Note: the PDK is modified. The flow below ran on ASAP7 with modified .lib files, in which the cells' delays, pin capacitances and power were randomly rescaled. The results are therefore not those of the original ASAP7. The other PDK files (.lef, .gds, wire RC) are unchanged.

==> src/rtl/moonbase_nbus_ctrl.sv <==
`default_nettype none
// ============================================================================
// moonbase_nbus_ctrl : nibble-serial external bus sequencer (address, IO and
//                      data beats, wait stretching with timeout, req/rsp)
// Revision: 1.0
// ============================================================================
module moonbase_nbus_ctrl #(
    parameter int ADDR_W   = 12,
    parameter int DATA_W   = 12,
    parameter int NIB_W    = 4,
    parameter int MAX_WAIT = 15
) (
    input  logic              clk,
    input  logic              reset_n,
    input  logic              req_valid,
    output logic              req_ready,
    input  logic              req_write,
    input  logic              req_io,
    input  logic [NIB_W:0]    req_io_code,
    input  logic [ADDR_W-1:0] req_addr,
    input  logic [DATA_W-1:0] req_wdata,
    output logic              rsp_valid,
    output logic              rsp_err,
    output logic [DATA_W-1:0] rsp_rdata,
    output logic [NIB_W-1:0]  rsp_io_status,
    output logic [NIB_W+3:0]  bus_out,
    output logic              bus_cyc,
    input  logic [NIB_W-1:0]  bus_in,
    input  logic              bus_wait
);
    localparam int CHUNK_W    = NIB_W + 2;
    localparam int ADDR_BEATS = (ADDR_W + CHUNK_W - 1) / CHUNK_W;
    localparam int DATA_BEATS = (DATA_W + NIB_W - 1) / NIB_W;
    localparam int ADDR_PAD   = ADDR_BEATS * CHUNK_W;
    localparam int DATA_PAD   = DATA_BEATS * NIB_W;
    localparam int MAX_BEATS  = (ADDR_BEATS > DATA_BEATS) ? ADDR_BEATS : DATA_BEATS;
    localparam int BEAT_W     = $clog2(MAX_BEATS) + 1;
    localparam int WAIT_W     = $clog2(MAX_WAIT + 1);

    localparam logic [BEAT_W-1:0] ADDR_LAST = BEAT_W'(ADDR_BEATS - 1);
    localparam logic [BEAT_W-1:0] DATA_LAST = BEAT_W'(DATA_BEATS - 1);
    localparam logic [WAIT_W-1:0] WAIT_MAX  = WAIT_W'(MAX_WAIT);

    localparam logic [1:0] ST_IDLE = 2'd0;
    localparam logic [1:0] ST_ADDR = 2'd1;
    localparam logic [1:0] ST_IO   = 2'd2;
    localparam logic [1:0] ST_DATA = 2'd3;

    // A single-beat data phase would make first&last collide with the IO code.
    generate
        if (DATA_BEATS < 2) begin : g_data_beats_check
            $error("moonbase_nbus_ctrl: DATA_W/NIB_W must give at least 2 data beats");
        end
    endgenerate

    logic [1:0]              state_q, state_d;
    logic [BEAT_W-1:0]       beat_q, beat_d;
    logic [WAIT_W-1:0]       wait_q, wait_d;
    logic [ADDR_PAD-1:0]     addr_sh_q, addr_sh_d;
    logic [DATA_PAD-1:0]     wdata_sh_q, wdata_sh_d;
    logic [DATA_PAD-NIB_W-1:0] rdata_sh_q, rdata_sh_d;
    logic                    write_q, write_d;
    logic                    io_q, io_d;
    logic [NIB_W:0]          io_code_q, io_code_d;
    logic                    rsp_valid_q, rsp_valid_d;
    logic                    rsp_err_q, rsp_err_d;
    logic [DATA_W-1:0]       rsp_rdata_q, rsp_rdata_d;
    logic [NIB_W-1:0]        rsp_io_status_q, rsp_io_status_d;
    logic [DATA_PAD-1:0]     w_rdata_next;

    assign w_rdata_next = {rdata_sh_q, bus_in};

    always_ff @(posedge clk or negedge reset_n) begin
        if (!reset_n) begin
            state_q         <= ST_IDLE;
            beat_q          <= '0;
            wait_q          <= '0;
            addr_sh_q       <= '0;
            wdata_sh_q      <= '0;
            rdata_sh_q      <= '0;
            write_q         <= 1'b0;
            io_q            <= 1'b0;
            io_code_q       <= '0;
            rsp_valid_q     <= 1'b0;
            rsp_err_q       <= 1'b0;
            rsp_rdata_q     <= '0;
            rsp_io_status_q <= '0;
        end else begin
            state_q         <= state_d;
            beat_q          <= beat_d;
            wait_q          <= wait_d;
            addr_sh_q       <= addr_sh_d;
            wdata_sh_q      <= wdata_sh_d;
            rdata_sh_q      <= rdata_sh_d;
            write_q         <= write_d;
            io_q            <= io_d;
            io_code_q       <= io_code_d;
            rsp_valid_q     <= rsp_valid_d;
            rsp_err_q       <= rsp_err_d;
            rsp_rdata_q     <= rsp_rdata_d;
            rsp_io_status_q <= rsp_io_status_d;
        end
    end

    always_comb begin
        state_d         = state_q;
        beat_d          = beat_q;
        wait_d          = wait_q;
        addr_sh_d       = addr_sh_q;
        wdata_sh_d      = wdata_sh_q;
        rdata_sh_d      = rdata_sh_q;
        write_d         = write_q;
        io_d            = io_q;
        io_code_d       = io_code_q;
        rsp_valid_d     = 1'b0;
        rsp_err_d       = 1'b0;
        rsp_rdata_d     = rsp_rdata_q;
        rsp_io_status_d = rsp_io_status_q;
        case (state_q)
            ST_IDLE: begin
                if (req_valid) begin
                    state_d    = ST_ADDR;
                    beat_d     = '0;
                    wait_d     = '0;
                    addr_sh_d  = ADDR_PAD'(req_addr);
                    wdata_sh_d = DATA_PAD'(req_wdata);
                    rdata_sh_d = '0;
                    write_d    = req_write;
                    io_d       = req_io;
                    io_code_d  = req_io_code;
                end
            end
            ST_ADDR: begin
                addr_sh_d = addr_sh_q << CHUNK_W;
                if (beat_q == ADDR_LAST) begin
                    beat_d  = '0;
                    state_d = io_q ? ST_IO : ST_DATA;
                end else begin
                    beat_d = beat_q + BEAT_W'(1);
                end
            end
            ST_IO: begin
                rsp_io_status_d = bus_in;
                state_d         = ST_DATA;
            end
            default: begin
                // Data beat: a held wait repeats the beat; MAX_WAIT+1 waits abort.
                if (bus_wait) begin
                    if (wait_q == WAIT_MAX) begin
                        state_d     = ST_IDLE;
                        wait_d      = '0;
                        rsp_valid_d = 1'b1;
                        rsp_err_d   = 1'b1;
                        rsp_rdata_d = '0;
                    end else begin
                        wait_d = wait_q + WAIT_W'(1);
                    end
                end else begin
                    wait_d     = '0;
                    rdata_sh_d = w_rdata_next[DATA_PAD-NIB_W-1:0];
                    wdata_sh_d = wdata_sh_q << NIB_W;
                    if (beat_q == DATA_LAST) begin
                        state_d     = ST_IDLE;
                        beat_d      = '0;
                        rsp_valid_d = 1'b1;
                        rsp_rdata_d = write_q ? '0 : w_rdata_next[DATA_W-1:0];
                    end else begin
                        beat_d = beat_q + BEAT_W'(1);
                    end
                end
            end
        endcase
    end

    always_comb begin
        req_ready = 1'b0;
        bus_cyc   = 1'b0;
        bus_out   = '0;
        case (state_q)
            ST_IDLE: req_ready = 1'b1;
            ST_ADDR: begin
                bus_cyc = 1'b1;
                bus_out = {1'b1, (beat_q == ADDR_LAST), addr_sh_q[ADDR_PAD-1 -: CHUNK_W]};
            end
            ST_IO: begin
                bus_cyc = 1'b1;
                bus_out = {3'b011, io_code_q};
            end
            default: begin
                bus_cyc = 1'b1;
                bus_out = {1'b0, (beat_q == DATA_LAST), (beat_q == '0), write_q,
                           write_q ? wdata_sh_q[DATA_PAD-1 -: NIB_W] : {NIB_W{1'b0}}};
            end
        endcase
    end

    assign rsp_valid     = rsp_valid_q;
    assign rsp_err       = rsp_err_q;
    assign rsp_rdata     = rsp_rdata_q;
    assign rsp_io_status = rsp_io_status_q;

endmodule
`default_nettype wire

==> config.mk <==
export PLATFORM = asap7
export DESIGN_NAME = moonbase_nbus_ctrl
export DESIGN_NICKNAME = d
export VERILOG_FILES = /design/src/rtl/moonbase_nbus_ctrl.sv
export SDC_FILE = /design/constraint.sdc
export NUM_CORES = 1
export LEC_CHECK = 0
export BC_NLDM_LIB_FILES = /design/modified/asap7sc7p5t_AO_RVT_FF_nldm_211120.lib /design/modified/asap7sc7p5t_INVBUF_RVT_FF_nldm_220122.lib /design/modified/asap7sc7p5t_OA_RVT_FF_nldm_211120.lib /design/modified/asap7sc7p5t_SIMPLE_RVT_FF_nldm_211120.lib /design/modified/asap7sc7p5t_SEQ_RVT_FF_nldm_220123.lib
export BUFFER_PORTS_ARGS = -buffer_cell BUFx2_ASAP7_75t_R
export CORE_MARGIN = 1
export CORE_UTILIZATION = 50
export CORNER = BC
export CTS_CLUSTER_SIZE = 28
export DETAILED_ROUTE_END_ITERATION = 6
export PLACE_DENSITY = 0.74
export SKIP_LAST_GASP = 1
export SLEW_MARGIN = 20
export SYNTH_ARGS = -nofsm -noshare
export SYNTH_HDL_FRONTEND = slang
export SYNTH_SLANG_ARGS = --single-unit
==> constraint.sdc <==
# times in ps, capacitances in fF
create_clock -name clk -period 420 [get_ports clk]
set_clock_uncertainty 20 [all_clocks]
set_input_delay 63 -clock clk [delete_from_list [all_inputs] [get_ports clk]]
set_output_delay 63 -clock clk [all_outputs]
set_load 2 [all_outputs]
==> asap7_excerpts/config.mk <==
# Excerpt of asap7/config.mk
# The design's config.mk overrides what is set with ?=.
export DONT_USE_CELLS          = *x1p*_ASAP7* *xp*_ASAP7*
export DONT_USE_CELLS          += SDF* ICG*
export IO_PLACER_H             ?= M4
export IO_PLACER_V             ?= M5
export MIN_ROUTING_LAYER       ?= M2
export MIN_CLK_ROUTING_LAYER   ?= M4
export MAX_ROUTING_LAYER       ?= M7
==> asap7_excerpts/tech.lef <==
# Excerpt of asap7/lef/asap7_tech_1x_201209.lef
LAYER M1
  TYPE ROUTING ;
  DIRECTION VERTICAL ;
  PITCH 0.036 ;
  WIDTH 0.018 ;
END M1
LAYER M2
  TYPE ROUTING ;
  DIRECTION HORIZONTAL ;
  WIDTH 0.018 ;
  PITCH 0.045 0.036 ;
END M2
LAYER M3
  TYPE ROUTING ;
  DIRECTION VERTICAL ;
  PITCH 0.036 ;
  WIDTH 0.018 ;
END M3
LAYER M4
  TYPE ROUTING ;
  DIRECTION HORIZONTAL ;
  PITCH 0.048 ;
  WIDTH 0.024 ;
END M4
LAYER M5
  TYPE ROUTING ;
  DIRECTION VERTICAL ;
  PITCH 0.048 ;
  WIDTH 0.024 ;
END M5
LAYER M6
  TYPE ROUTING ;
  DIRECTION HORIZONTAL ;
  PITCH 0.064 ;
  WIDTH 0.032 ;
END M6
LAYER M7
  TYPE ROUTING ;
  DIRECTION VERTICAL ;
  PITCH 0.064 ;
  WIDTH 0.032 ;
  TYPE ROUTING ;
  DIRECTION VERTICAL ;
END M7
# Excerpt of asap7/lef/asap7sc7p5t_28_R_1x_220121a.lef
SITE asap7sc7p5t
  CLASS CORE ;
  SIZE 0.054 BY 0.270 ;
END asap7sc7p5t
==> asap7_excerpts/setRC.tcl <==
# Excerpt of asap7/setRC.tcl
# kohm/um and fF/um, for estimates until the routed wires are extracted.
set_layer_rc -layer M2 -resistance 4.62311E-02 -capacitance 1.84542E-01
set_layer_rc -layer M3 -resistance 3.63251E-02 -capacitance 1.53955E-01
set_layer_rc -layer M4 -resistance 2.03083E-02 -capacitance 1.89434E-01
set_layer_rc -layer M5 -resistance 1.93005E-02 -capacitance 1.71593E-01
set_layer_rc -layer M6 -resistance 1.18619E-02 -capacitance 1.76146E-01
set_layer_rc -layer M7 -resistance 1.25311E-02 -capacitance 1.47030E-01
set_wire_rc -signal -resistance 3.23151E-02 -capacitance 1.73323E-01
set_wire_rc -clock -resistance 5.13971E-02 -capacitance 1.44549E-01
==> asap7_excerpts/modified/cells.lib <==
/* modified .lib: these are not the original PDK's values */
/* An excerpt, not the whole library; the values are the modified ones that the flow read. Cells:
   for some kinds of gate, the type with the most total area after synthesis of run 1. Some cells of
   the worst setup path after layout of run 1 are included. Some of that path's arcs have their
   delay table, with only the index points near the path's slews and loads. Where several tables fit
   an arc's edges, the slowest sets its delay; tables that set no delay on this path are left out.
   Further tables are examples, with their first few index points only. Units and nominal
   conditions, the same in each file, are given once. Everything else is left out. */
/* /design/modified/asap7sc7p5t_AO_RVT_FF_nldm_211120.lib (modified) */
library (asap7sc7p5t_AO_RVT_FF_nldm_211120) {
  delay_model : table_lookup;
  capacitive_load_unit (1,ff);
  leakage_power_unit : "1pW";
  time_unit : "1ps";
  voltage_unit : "1V";
  nom_voltage : 0.77;
  lu_table_template (delay_template_7x7_x1) {
    variable_1 : input_net_transition;
    variable_2 : total_output_net_capacitance;
  }
  power_lut_template (power_template_7x7_x1) {
    variable_1 : input_transition_time;
    variable_2 : total_output_net_capacitance;
  }
  cell (AO21x1_ASAP7_75t_R) {
    area : 0.08748;
    leakage_power () {
      value : 60.6912;
    }
    pin (Y) {
      direction : output;
      function : "(A1 * A2) + (B)";
      internal_power () {
        related_pin : "B";
        when : "(!A1 * !A2)";
        rise_power (power_template_7x7_x1) {
          index_1 ("5, 10");
          index_2 ("0.72, 1.44, 2.88");
          values ( \
            "0.0797203, 0.0834707, 0.0867232", \
            "0.0758925, 0.0789786, 0.082345" \
          );
        }
      }
    }
    pin (A1) {
      direction : input;
      capacitance : 0.551807;
      rise_capacitance : 0.551807;
      fall_capacitance : 0.544321;
    }
    pin (A2) {
      direction : input;
      capacitance : 0.564414;
      rise_capacitance : 0.564414;
      fall_capacitance : 0.564261;
    }
    pin (B) {
      direction : input;
      capacitance : 0.564672;
      rise_capacitance : 0.557868;
      fall_capacitance : 0.564672;
    }
  }
  cell (AO22x1_ASAP7_75t_R) {
    area : 0.13122;
    pin (Y) {
      direction : output;
      function : "(A1 * A2) + (B1 * B2)";
      timing () {
        related_pin : "A2";
        timing_sense : positive_unate;
        timing_type : combinational;
        when : "(A1 * !B1 * B2)";
        cell_fall (delay_template_7x7_x1) {
          index_1 ("10, 20");
          index_2 ("0.72, 1.44");
          values ( \
            "14.2671, 16.055", \
            "15.9484, 17.7322" \
          );
        }
      }
    }
    pin (A1) {
      direction : input;
      capacitance : 0.369458;
      rise_capacitance : 0.369458;
      fall_capacitance : 0.369249;
    }
    pin (A2) {
      direction : input;
      capacitance : 0.401473;
      rise_capacitance : 0.396544;
      fall_capacitance : 0.401473;
    }
    pin (B1) {
      direction : input;
      capacitance : 0.391143;
      rise_capacitance : 0.391143;
      fall_capacitance : 0.386522;
    }
    pin (B2) {
      direction : input;
      capacitance : 0.414855;
      rise_capacitance : 0.414855;
      fall_capacitance : 0.414341;
    }
  }
}
/* /design/modified/asap7sc7p5t_INVBUF_RVT_FF_nldm_220122.lib (modified) */
library (asap7sc7p5t_INVBUF_RVT_FF_nldm_211120) {
  lu_table_template (delay_template_7x7_x1) {
    variable_1 : input_net_transition;
    variable_2 : total_output_net_capacitance;
  }
  cell (BUFx2_ASAP7_75t_R) {
    area : 0.0729;
    leakage_power () {
      value : 84.3692;
    }
    pin (Y) {
      direction : output;
      function : "A";
      timing () {
        related_pin : "A";
        timing_sense : positive_unate;
        timing_type : combinational;
        cell_fall (delay_template_7x7_x1) {
          index_1 ("5, 10");
          index_2 ("1.44, 2.88");
          values ( \
            "13.797, 16.0737", \
            "15.484, 17.7625" \
          );
        }
      }
    }
    pin (A) {
      direction : input;
      capacitance : 0.565501;
      rise_capacitance : 0.565501;
      fall_capacitance : 0.565172;
    }
  }
  cell (INVx1_ASAP7_75t_R) {
    area : 0.04374;
    leakage_power () {
      value : 40.4441;
    }
    pin (Y) {
      direction : output;
      function : "!A";
      timing () {
        related_pin : "A";
        timing_sense : negative_unate;
        timing_type : combinational;
        cell_fall (delay_template_7x7_x1) {
          index_1 ("5, 10, 20");
          index_2 ("2.88, 5.76");
          values ( \
            "6.51866, 10.9875", \
            "7.6177, 12.043", \
            "9.62046, 14.237" \
          );
        }
      }
    }
    pin (A) {
      direction : input;
      capacitance : 0.478601;
      rise_capacitance : 0.478575;
      fall_capacitance : 0.478601;
    }
  }
  cell (INVx2_ASAP7_75t_R) {
    area : 0.05832;
    pin (Y) {
      direction : output;
      function : "!A";
      timing () {
        related_pin : "A";
        timing_sense : negative_unate;
        timing_type : combinational;
        cell_fall (delay_template_7x7_x1) {
          index_1 ("80, 160");
          index_2 ("2.88, 5.76, 11.52, 23.04");
          values ( \
            "10.686, 15.805, 23.6886, 35.3988", \
            "13.2542, 20.1052, 30.5014, 46.2575" \
          );
        }
      }
    }
    pin (A) {
      direction : input;
      capacitance : 0.924315;
      rise_capacitance : 0.923643;
      fall_capacitance : 0.924315;
    }
  }
}
/* /design/modified/asap7sc7p5t_OA_RVT_FF_nldm_211120.lib (modified) */
library (asap7sc7p5t_OA_RVT_FF_nldm_211120) {
  lu_table_template (delay_template_7x7_x1) {
    variable_1 : input_net_transition;
    variable_2 : total_output_net_capacitance;
  }
  power_lut_template (power_template_7x7_x1) {
    variable_1 : input_transition_time;
    variable_2 : total_output_net_capacitance;
  }
  cell (OA211x2_ASAP7_75t_R) {
    area : 0.11664;
    leakage_power () {
      value : 78.0077;
    }
    pin (Y) {
      direction : output;
      function : "(A1 * B * C) + (A2 * B * C)";
      timing () {
        related_pin : "A1";
        timing_sense : positive_unate;
        timing_type : combinational;
        cell_rise (delay_template_7x7_x1) {
          index_1 ("5, 10, 20");
          index_2 ("1.44, 2.88, 5.76");
          values ( \
            "10.6475, 12.2339, 14.8542", \
            "11.4283, 12.9621, 15.595", \
            "12.9317, 14.5027, 17.1257" \
          );
        }
      }
      internal_power () {
        related_pin : "C";
        when : "(!A1 * A2 * B)";
        rise_power (power_template_7x7_x1) {
          index_1 ("5, 10");
          index_2 ("1.44, 2.88");
          values ( \
            "0.142704, 0.146434", \
            "0.141381, 0.144985" \
          );
        }
      }
    }
    pin (A1) {
      direction : input;
      capacitance : 0.373405;
      rise_capacitance : 0.370281;
      fall_capacitance : 0.373405;
    }
    pin (A2) {
      direction : input;
      capacitance : 0.393589;
      rise_capacitance : 0.393346;
      fall_capacitance : 0.393589;
    }
    pin (B) {
      direction : input;
      capacitance : 0.301542;
      rise_capacitance : 0.301542;
      fall_capacitance : 0.296901;
    }
    pin (C) {
      direction : input;
      capacitance : 0.30861;
      rise_capacitance : 0.30861;
      fall_capacitance : 0.303008;
    }
  }
}
/* /design/modified/asap7sc7p5t_SIMPLE_RVT_FF_nldm_211120.lib (modified) */
library (asap7sc7p5t_SIMPLE_RVT_FF_nldm_250407) {
  lu_table_template (delay_template_7x7) {
    variable_1 : input_net_transition;
    variable_2 : total_output_net_capacitance;
  }
  cell (AND3x1_ASAP7_75t_R) {
    area : 0.08748;
    cell_leakage_power : 48.3617;
    leakage_power () {
      value : 48.3617;
    }
    pin (Y) {
      direction : output;
      function : "(A * B * C)";
      timing () {
        related_pin : "A";
        timing_sense : positive_unate;
        timing_type : combinational;
        cell_rise (delay_template_7x7) {
          index_1 ("5, 10, 20");
          index_2 ("0.72, 1.44, 2.88");
          values ( \
            "10.9034, 12.6755, 15.7014", \
            "11.7726, 13.5349, 16.5561", \
            "13.4957, 15.2672, 18.2979" \
          );
        }
      }
    }
    pin (A) {
      direction : input;
      capacitance : 0.444259;
      rise_capacitance : 0.443647;
      fall_capacitance : 0.444259;
    }
    pin (B) {
      direction : input;
      capacitance : 0.416464;
      rise_capacitance : 0.416464;
      fall_capacitance : 0.408868;
    }
    pin (C) {
      direction : input;
      capacitance : 0.438884;
      rise_capacitance : 0.438884;
      fall_capacitance : 0.430765;
    }
  }
  cell (NAND2x1_ASAP7_75t_R) {
    area : 0.08748;
    cell_leakage_power : 61.3392;
    leakage_power () {
      value : 61.3392;
    }
    pin (Y) {
      direction : output;
      function : "(!A) + (!B)";
      timing () {
        related_pin : "B";
        timing_sense : negative_unate;
        timing_type : combinational;
        cell_rise (delay_template_7x7) {
          index_1 ("20, 40");
          index_2 ("1.44, 2.88");
          values ( \
            "7.9608, 10.7042", \
            "10.5338, 14.1353" \
          );
        }
      }
    }
    pin (A) {
      direction : input;
      capacitance : 1.03582;
      rise_capacitance : 1.03582;
      fall_capacitance : 1.0035;
    }
    pin (B) {
      direction : input;
      capacitance : 1.03733;
      rise_capacitance : 1.03578;
      fall_capacitance : 1.03733;
    }
  }
  cell (NOR2x1_ASAP7_75t_R) {
    area : 0.08748;
    cell_leakage_power : 33.4872;
    leakage_power () {
      value : 33.4872;
    }
    pin (Y) {
      direction : output;
      function : "(!A * !B)";
      timing () {
        related_pin : "A";
        timing_sense : negative_unate;
        timing_type : combinational;
        cell_rise (delay_template_7x7) {
          index_1 ("5, 10");
          index_2 ("0.72, 1.44, 2.88");
          values ( \
            "4.8051, 6.14292, 8.75952", \
            "5.6682, 7.04872, 9.67841" \
          );
        }
      }
    }
    pin (A) {
      direction : input;
      capacitance : 0.926024;
      rise_capacitance : 0.894838;
      fall_capacitance : 0.926024;
    }
    pin (B) {
      direction : input;
      capacitance : 0.938561;
      rise_capacitance : 0.938561;
      fall_capacitance : 0.936895;
    }
  }
  cell (OR3x1_ASAP7_75t_R) {
    area : 0.08748;
    cell_leakage_power : 64.798;
    leakage_power () {
      value : 64.798;
    }
    pin (Y) {
      direction : output;
      function : "(A) + (B) + (C)";
      timing () {
        related_pin : "A";
        timing_sense : positive_unate;
        timing_type : combinational;
        cell_rise (delay_template_7x7) {
          index_1 ("5, 10, 20");
          index_2 ("0.72, 1.44");
          values ( \
            "6.49059, 7.84297", \
            "7.40493, 8.75901", \
            "8.65384, 10.0274" \
          );
        }
      }
    }
    pin (A) {
      direction : input;
      capacitance : 0.45105;
      rise_capacitance : 0.45105;
      fall_capacitance : 0.450202;
    }
    pin (B) {
      direction : input;
      capacitance : 0.423099;
      rise_capacitance : 0.415007;
      fall_capacitance : 0.423099;
    }
    pin (C) {
      direction : input;
      capacitance : 0.445925;
      rise_capacitance : 0.436882;
      fall_capacitance : 0.445925;
    }
  }
  cell (TIEHIx1_ASAP7_75t_R) {
    area : 0.04374;
    cell_leakage_power : 0.778361;
    leakage_power () {
      value : 0.778361;
    }
    pin (H) {
      direction : output;
      function : "1";
    }
  }
  cell (XNOR2x2_ASAP7_75t_R) {
    area : 0.16038;
    cell_leakage_power : 126.579;
    leakage_power () {
      value : 126.579;
    }
    pin (Y) {
      direction : output;
      function : "(A * B) + (!A * !B)";
      timing () {
        related_pin : "A";
        timing_sense : non_unate;
        timing_type : combinational;
        cell_rise (delay_template_7x7) {
          index_1 ("5, 10, 20");
          index_2 ("1.44, 2.88, 5.76");
          values ( \
            "18.4544, 20.4724, 24.0954", \
            "19.4827, 21.5055, 25.1249", \
            "21.2825, 23.3027, 26.9314" \
          );
        }
      }
    }
    pin (A) {
      direction : input;
      capacitance : 0.844147;
      rise_capacitance : 0.839147;
      fall_capacitance : 0.844147;
    }
    pin (B) {
      direction : input;
      capacitance : 0.791185;
      rise_capacitance : 0.791185;
      fall_capacitance : 0.716209;
    }
  }
}
/* /design/modified/asap7sc7p5t_SEQ_RVT_FF_nldm_220123.lib (modified) */
library (asap7sc7p5t_SEQ_RVT_FF_nldm_220123) {
  lu_table_template (delay_template_7x7) {
    variable_1 : input_net_transition;
    variable_2 : total_output_net_capacitance;
  }
  power_lut_template (passive_power_template_7x1) {
    variable_1 : input_transition_time;
  }
  cell (DFFASRHQNx1_ASAP7_75t_R) {
    area : 0.37908;
    leakage_power () {
      value : 190.671;
    }
    pin (QN) {
      direction : output;
      function : "IQN";
      timing () {
        related_pin : "CLK";
        timing_sense : non_unate;
        timing_type : rising_edge;
        cell_rise (delay_template_7x7) {
          index_1 ("10, 20, 40, 80");
          index_2 ("5.76, 11.52, 23.04, 46.08");
          values ( \
            "51.1834, 65.8684, 93.207, 147.242", \
            "53.5959, 68.2754, 95.6145, 149.662", \
            "57.0915, 71.765, 99.1211, 153.081", \
            "61.6666, 76.348, 103.646, 157.755" \
          );
        }
      }
    }
    pin (CLK) {
      direction : input;
      capacitance : 0.437742;
      rise_capacitance : 0.437742;
      fall_capacitance : 0.437573;
      internal_power () {
        when : "(!D * !RESETN * !SETN * !QN)";
        rise_power (passive_power_template_7x1) {
          index_1 ("5, 10, 20");
          values ( \
            "0.324465, 0.31977, 0.315223" \
          );
        }
      }
    }
    pin (D) {
      direction : input;
      capacitance : 0.542383;
      rise_capacitance : 0.542383;
      fall_capacitance : 0.539845;
    }
    pin (RESETN) {
      direction : input;
      capacitance : 0.698531;
      rise_capacitance : 0.698531;
      fall_capacitance : 0.696264;
    }
    pin (SETN) {
      direction : input;
      capacitance : 1.01308;
      rise_capacitance : 1.01104;
      fall_capacitance : 1.01308;
    }
    ff (IQN,IQNN) {
      clear : "!SETN";
      clocked_on : "CLK";
      next_state : "!D";
      preset : "!RESETN";
    }
  }
}
The following results are with the modified .lib, not the original.
# [Cells and area after synthesis of run 1, for the excerpt's cell types]
[synth_cells_by_type] lib_cell="DFFASRHQNx1" n=66 total_area_um2=25.019
[synth_cells_by_type] lib_cell="AO21x1" n=34 total_area_um2=2.974
[synth_cells_by_type] lib_cell="OA211x2" n=22 total_area_um2=2.566
[synth_cells_by_type] lib_cell="INVx1" n=54 total_area_um2=2.362
[synth_cells_by_type] lib_cell="AND3x1" n=21 total_area_um2=1.837
[synth_cells_by_type] lib_cell="NOR2x1" n=18 total_area_um2=1.575
[synth_cells_by_type] lib_cell="NAND2x1" n=13 total_area_um2=1.137
[synth_cells_by_type] lib_cell="BUFx2" n=11 total_area_um2=0.802
[synth_cells_by_type] lib_cell="AO22x1" n=5 total_area_um2=0.656
[synth_cells_by_type] lib_cell="OR3x1" n=7 total_area_um2=0.612
[synth_cells_by_type] lib_cell="XNOR2x2" n=2 total_area_um2=0.321
[synth_cells_by_type] lib_cell="INVx2" n=1 total_area_um2=0.058
[synth_cells_by_type] lib_cell="TIEHIx1" n=1 total_area_um2=0.044
[synth_cells_by_type] lib_cell="other types (17)" n=81 total_area_um2=9.200
[synth_cells_by_type] lib_cell="all cells" n=336 total_area_um2=49.164

# [Worst setup path after layout of run 1, arc by arc]
# Loads are pin plus wire capacitance. Wire resistance can move a delay away from a plain table lookup.
[layout_path_start] path_kind="register to output" launch_clock_arrival_ps=44.6
[layout_path_arcs] lib_cell="DFFASRHQNx1" pins="CLK to QN" edges="rise to rise" input_wire_delay_ps=0.0 in_slew_ps=21.9 fanout=24 load_fF=19.76 cell_delay_ps=84.9 t_out_ps=129.5
[layout_path_arcs] lib_cell="INVx2" pins="A to Y" edges="rise to fall" input_wire_delay_ps=5.6 in_slew_ps=119.2 fanout=10 load_fF=8.84 cell_delay_ps=22.4 t_out_ps=157.5
[layout_path_arcs] lib_cell="NAND2x1" pins="B to Y" edges="fall to rise" input_wire_delay_ps=0.8 in_slew_ps=32.8 fanout=3 load_fF=1.96 cell_delay_ps=10.8 t_out_ps=169.1
[layout_path_arcs] lib_cell="INVx1" pins="A to Y" edges="rise to fall" input_wire_delay_ps=0.1 in_slew_ps=17.6 fanout=7 load_fF=4.56 cell_delay_ps=11.6 t_out_ps=180.7
[layout_path_arcs] lib_cell="AO22x1" pins="A2 to Y" edges="fall to fall" input_wire_delay_ps=0.3 in_slew_ps=18.0 fanout=1 load_fF=1.32 cell_delay_ps=17.0 t_out_ps=198.0
[layout_path_arcs] lib_cell="BUFx2" pins="A to Y" edges="fall to fall" input_wire_delay_ps=0.3 in_slew_ps=9.3 fanout=1 load_fF=2.28 cell_delay_ps=16.5 t_out_ps=214.8
[layout_path_end] arrival_time_ps=215.0 required_time_ps=337.0 path_slack_ps=122.0

The following results are with the modified .lib, not the original.
==> results of run 1 <==
-- placed cells by master (no fill, tap or decap), types with 6 or more instances in the layout --
cell and instances:
INVx1 55, TIEHIx1 66, AO21x1 34, NAND2x1 13, AND2x2 6, AOI21x1 12, OA21x2 12, NOR2x1 18
BUFx2 75, OR3x1 7, OA211x2 22, DFFASRHQNx1 66, AND3x1 21, AO32x1 20
-- state kept, by name, indices dropped and copies added (netlist names), 3 cells and up --
register and flops:
wdata_sh_q 12, rsp_rdata 12, rsp_io_status 4, beat_q 3
addr_sh_q 12, rdata_sh_q 8, wait_q 4, io_code_q 5
-- layout make-up --
cell class	count	area (um2)	area share, %
timing repair buffer	66	4.81	8.25
sequential	66	25.0	42.9
clock buffer	13	1.41	2.43
inverter	56	2.51	4.30
clock inverter	2	0.131	0.225
tie	66	2.89	4.95
multi-input combinational	191	19.4	33.3
tap	72	2.10	3.60
-- worst register-to-register path, delay by kind of cell (launching register included) --
family	cells	stage delay, ps
AND/OR/NAND/NOR	2	52
flip-flops	1	83
AO/OA/AOI/OAI	2	44
-- per-layer routing --
metal / wire length [um] / up-vias / global-route usage (%) / share of wire (%)
M6: 0 / 0 / 0 / 0
M3: 460 / 264 / 16.5 / 50
M5: 34 / 0 / 2.91 / 3.7
M2: 309 / 1923 / 17.8 / 34
M7: 0 / - / 0 / 0
M1: - / 1329 / - / -
M4: 110 / 36 / 3.01 / 12
-- through the flow --
stage                     std cells  total power, mW  setup slack [ps]
after CTS                       532            0.860               125
after detailed placement        517            0.732               176
after global placement          517            0.727               180
final                           532            0.856               122
after floorplan                 401            0.659               220
after global routing            532            0.891               112
-- cells by family after synthesis --
family          after synthesis  share of synthesized area, %
xor+xnor                      2                         0.652
compound gates              114                          25.1
buf+inv                      78                          9.46
flops                        66                          50.9
simple gates                 75                          13.8
other cells                   1                        0.0890
-- report_power, final --
group | switching (mW) | total, mW | leakage, nW | internal, mW
Combinational | 0.184 | 0.328 | 15.0 | 0.145
Clock | 0.0740 | 0.132 | 1.15 | 0.0584
Sequential | 0.0706 | 0.396 | 7.25 | 0.325
-- cells in the mapped netlist, drive strengths merged --
cell	instances	area share, %
AOI21	12	2.8
XNOR2	2	0.65
OR4	1	0.21
AO221	1	0.30
OR2	2	0.36
OA21	12	2.5
AND3	21	3.7
OA211	22	5.2
OAI21	5	1.2
BUF	22	4.4
AO21	34	6.0
AND2	8	1.7
NOR2	19	3.5
OR3	7	1.2
OAI22	3	0.89
INV	56	5.1
TIEHI	1	0.089
DFFASRHQN	66	51
AO22	5	1.3
NAND2	13	2.3
AND4	4	0.83
AO32	20	4.7
-- worst max path at each step --
stage                     cells past startpoint  slack [ps]          to
after floorplan                               4         220  bus_out[6]
after global placement                        5         180  bus_out[0]
after detailed placement                      5         176  bus_out[0]
after CTS                                     5         125  bus_out[0]
after global routing                          5         112  bus_out[0]
final                                         5         122  bus_out[0]
==> impl_metrics.env, run 1 <==
export IMPL_status="finished, final reports clean"
export IMPL_final_area_um2=58.3
export IMPL_min_to="io_code_q[3]"
export IMPL_avgSynthCellArea_um2=0.146
export IMPL_drive_gt1_share_pct=28.0
export IMPL_antenna_cells=0
export IMPL_worst_path_max_delay_cell="DFFASRHQNx1"
export IMPL_fin_nets=495
export IMPL_worstSetupStartpoint="state_q[0]"
export IMPL_r2r_cells=4
export IMPL_hp_start="req_io_code[3]"
export IMPL_grt_remaining_overflow=0
export IMPL_p_per_area_nw_per_um2=14700
export IMPL_clockBufferDepth=2
export IMPL_drt_total_wl_um=913
export IMPL_gp_congestion=0.545
export IMPL_fp_dieW_um=11.9
export IMPL_synth_area_um2=49.2
export IMPL_drt_vias_per_instance=6.68
export IMPL_cp_required_ps=337
export IMPL_final_core_util_pct=60.7
export IMPL_clkTransAtPathRegs_ps=22
export IMPL_die_h_um=11.9
export IMPL_io_buffers=66
export IMPL_io_pins=67
export IMPL_fin_hold_ws_ps=4.93
export IMPL_wl_per_cell_um=1.72
export IMPL_timing_setup_tns_ps=0
export IMPL_numCtsBuffers=9
export IMPL_first_global_vias=3139
export IMPL_clock_sinks=66
export IMPL_num_rows=36
export IMPL_whs_path_depth=2
export IMPL_crit_path_start_kind="flop"
export IMPL_fmax_mhz=3360
export IMPL_initial_core_util_pct=51.2
export IMPL_yosys_warnings=1
export IMPL_critPathKind="reg -> out"
export IMPL_design_core_area_um2=96.1
export IMPL_fin_crit_sh_pct=70.9
export IMPL_endpoint_kind="output pin"
export IMPL_r2r_start="state_q[0]"
export IMPL_ir_drop_mv=4.23
export IMPL_syn_inst=336
export IMPL_postCtsHoldBufs=0
export IMPL_cp_top_family="flip-flops"
export IMPL_grt_first_pass_wirelength_mm=1.46
export IMPL_vias=3552
export IMPL_slew_headroom_pct=38.7
export IMPL_cts_resized=0
export IMPL_cp_cell_sequence="INVx2 > NAND2x1 > INVx1 > AO22x1 > BUFx2"
export IMPL_netlist_cell_type_count=30
export IMPL_grt_usage_pct=8.18
export IMPL_cts_tree="built"
export IMPL_crit_buf_inv=3
export IMPL_path_max_fanout=24
export IMPL_setup_violations=0
export IMPL_first_pass_iters=4
export IMPL_timing_max_cap_violations=0
export IMPL_grt_max_degree=67
export IMPL_r2r_end="wdata_sh_q[0]"
export IMPL_hpwl_um=662
export IMPL_drt_iter0_markers=106
export IMPL_fill_cells=541
export IMPL_worst_pin_slew_ps=196
export IMPL_area_growth_pct=18.6
export IMPL_synth_ff_latch_count=66
export IMPL_die_area_um2=142
export IMPL_critPathArrivalTime_ps=215
export IMPL_r2r_slack_ps=210
export IMPL_p_leak_nw=23.4
export IMPL_post_route_min_period_ps=298
export IMPL_hold_path_class="in -> reg"
export IMPL_cts_root_buffer="BUFx2"
export IMPL_finalMaxSlewViolations=0
export IMPL_hold_viol=0
export IMPL_ys_seq_area_share_pct=50.9
export IMPL_htree_num_levels=3
export IMPL_remaining_drc_errors=0
export IMPL_ant_nets=0
export IMPL_clock_latency_ps=46
export IMPL_postCtsSetupBuffers=0
export IMPL_rsz0062_at_grt="false"
export IMPL_dpl_instance_area_um2=56.8
export IMPL_cpPeakStageDelay_ps=85
No activity file was read; power rests on OpenSTA's default activity.
==> run 2, diff against run 1 <==
- clock period: 420 -> 297 ps (I/O delays scaled with it)
The following results are with the modified .lib, not the original.
==> run 2 against run 1 <==
The flow now finishes with violations (hold timing); cell area grew 7.8%; total power increased by 47%; setup slack got worse by 76 ps; sequential share of layout area shrank 3.1 points; register-to-register slack worse by 120 ps; largest cell class unchanged; utilization increased by 4.7 points; highest routed layer unchanged; final cell count increased by 11%.
==> impl_metrics.env, run 2 (synthesis results as in run 1) <==
export IMPL_area_growth_pct=27.8
export IMPL_cp_cell_sequence="BUFx3 > OR3x1 > OAI21x1 > AO22x1 > BUFx2"
export IMPL_grt_first_pass_wirelength_mm=1.61
export IMPL_clock_latency_ps=47
export IMPL_first_pass_iters=4
export IMPL_remaining_drc_errors=0
export IMPL_timing_max_cap_violations=0
export IMPL_postCtsHoldBufs=49
export IMPL_worst_pin_slew_ps=136
export IMPL_cts_resized=0
export IMPL_wl_m2_um=329
export IMPL_slew_headroom_pct=57.5
export IMPL_hpwl_um=697
export IMPL_p_per_area_nw_per_um2=20100
export IMPL_clock_sinks=66
export IMPL_drive_gt1_share_pct=36.2
export IMPL_drt_vias_per_instance=6.38
export IMPL_clkTransAtPathRegs_ps=25
export IMPL_antenna_cells=0
export IMPL_grt_remaining_overflow=0
export IMPL_first_global_vias=3485
export IMPL_grt_usage_pct=8.93
export IMPL_gp_congestion=0.533
export IMPL_numCtsBuffers=9
export IMPL_cp_required_ps=232
export IMPL_fin_ws_ps=46.0
export IMPL_cpPeakStageDelay_ps=61
export IMPL_num_rows=36
export IMPL_cts_tree="built"
export IMPL_pre_cts_slack_ps=96.0
export IMPL_design_core_area_um2=96.1
export IMPL_finalMaxSlewViolations=0
export IMPL_endpoint_kind="output pin"
export IMPL_wl_m3_um=494
export IMPL_cp_top_family="flip-flops"
export IMPL_layout_common_cells="128 x BUFx2, 66 x DFFASRHQNx1, 66 x TIEHIx1"
export IMPL_hold_viol=3
export IMPL_drt_iter0_markers=106
export IMPL_postCtsSetupBuffers=0
export IMPL_die_area_um2=142
export IMPL_vias=3757
export IMPL_io_buffers=66
export IMPL_crit_buf_inv=2
export IMPL_fin_nets=551
export IMPL_wl_m4_um=128
export IMPL_critPathKind="reg -> out"
export IMPL_htree_num_levels=3
export IMPL_violations="hold timing"
export IMPL_fmax_mhz=3980
export IMPL_fp_dieW_um=11.9
export IMPL_final_common_cell="BUFx2"
export IMPL_hold_path_class="in -> async"
export IMPL_die_h_um=11.9
export IMPL_initial_core_util_pct=51.2
export IMPL_r2r_slack_ps=87
export IMPL_post_route_min_period_ps=251
export IMPL_grt_max_degree=43
export IMPL_fin_crit_sh_pct=84.5
export IMPL_path_max_fanout=16
export IMPL_clockBufferDepth=2
export IMPL_critPathArrivalTime_ps=186
export IMPL_fin_hold_ws_ps=-1.56
export IMPL_status="finished with violations"
export IMPL_worst_path_max_delay_cell="DFFASRHQNx1"
export IMPL_cts_root_buffer="BUFx2"
export IMPL_p_leak_nw=26.3
export IMPL_drt_total_wl_um=988
export IMPL_io_pins=67
export IMPL_ant_nets=0
export IMPL_crit_path_start_kind="flop"
export IMPL_timing_setup_tns_ps=0
export IMPL_rsz0062_at_grt="false"
export IMPL_ir_drop_mv=6.36
export IMPL_wl_per_cell_um=1.68
export IMPL_setup_violations=0
export IMPL_highest_layer="M5"
==> run 2: changes by cell type in the layout (fill, tap and decap cells not counted), sizes merged <==
cell | before | now
BUF | 79 | 136
==> run 2: final timing paths <==
path | start | to | cells after the start
setup / recovery | state_q[0] | bus_out[3] | 5
hold / removal | reset_n | rsp_valid | 1
setup reg to reg | state_q[0] | wdata_sh_q[0] | 5
hold reg to reg | wdata_sh_q[4] | wdata_sh_q[4] | 1
max in group asynchronous | reset_n | wdata_sh_q[11] | 2
min in group clk | bus_in[2] | rsp_io_status[2] | 3
==> run 2: final cells by class <==
class                      instances  area [um2]
timing repair buffer             122        9.00
clock buffer                      14        1.71
clock inverter                     2       0.190
fill                             514        33.2
tie                               66        2.89
tap                               72        2.10
inverter                          56        2.51
sequential                        66        25.0
multi-input combinational        191        19.4
==> run 2: worst register-to-register path, stage delays in order (launching register included) <==
cell and delay, ps:
DFFASRHQNx1 61, BUFx3 33, AND2x4 20, NAND2x1 21
OA21x2 22, AO32x1 22
==> run 2: per-layer routing <==
layer / vias up / global-route usage [%]
M3: 277 / 18.6
M4: 43 / 3.88
M2: 1995 / 18.7
M1: 1442 / -
M6: 0 / 0
M5: 0 / 2.58
M7: - / 0
==> run 2: power by group <==
group / total (mW) / switching (mW) / internal, mW / leakage, nW
clock network: 0.221 / 0.114 / 0.107 / 1.52
registers: 0.544 / 0.0845 / 0.459 / 7.25
logic: 0.498 / 0.283 / 0.215 / 17.5
total: 1.26 / 0.481 / 0.782 / 26.3
==> run 2: metrics by stage <==
step                      cells  utilization [%]  instance area (um2)  hold WS, ps  power, mW
after floorplan             401                -                 52.0         9.51      0.931
after global placement      520             59.4                 57.1         11.3       1.03
after detailed placement    520             59.4                 57.1         11.7       1.04
after CTS                   585             65.1                 62.6       0.0915       1.26
after global routing        589             65.4                 62.9       0.0311       1.31
final                       589             65.4                 62.9        -1.56       1.26
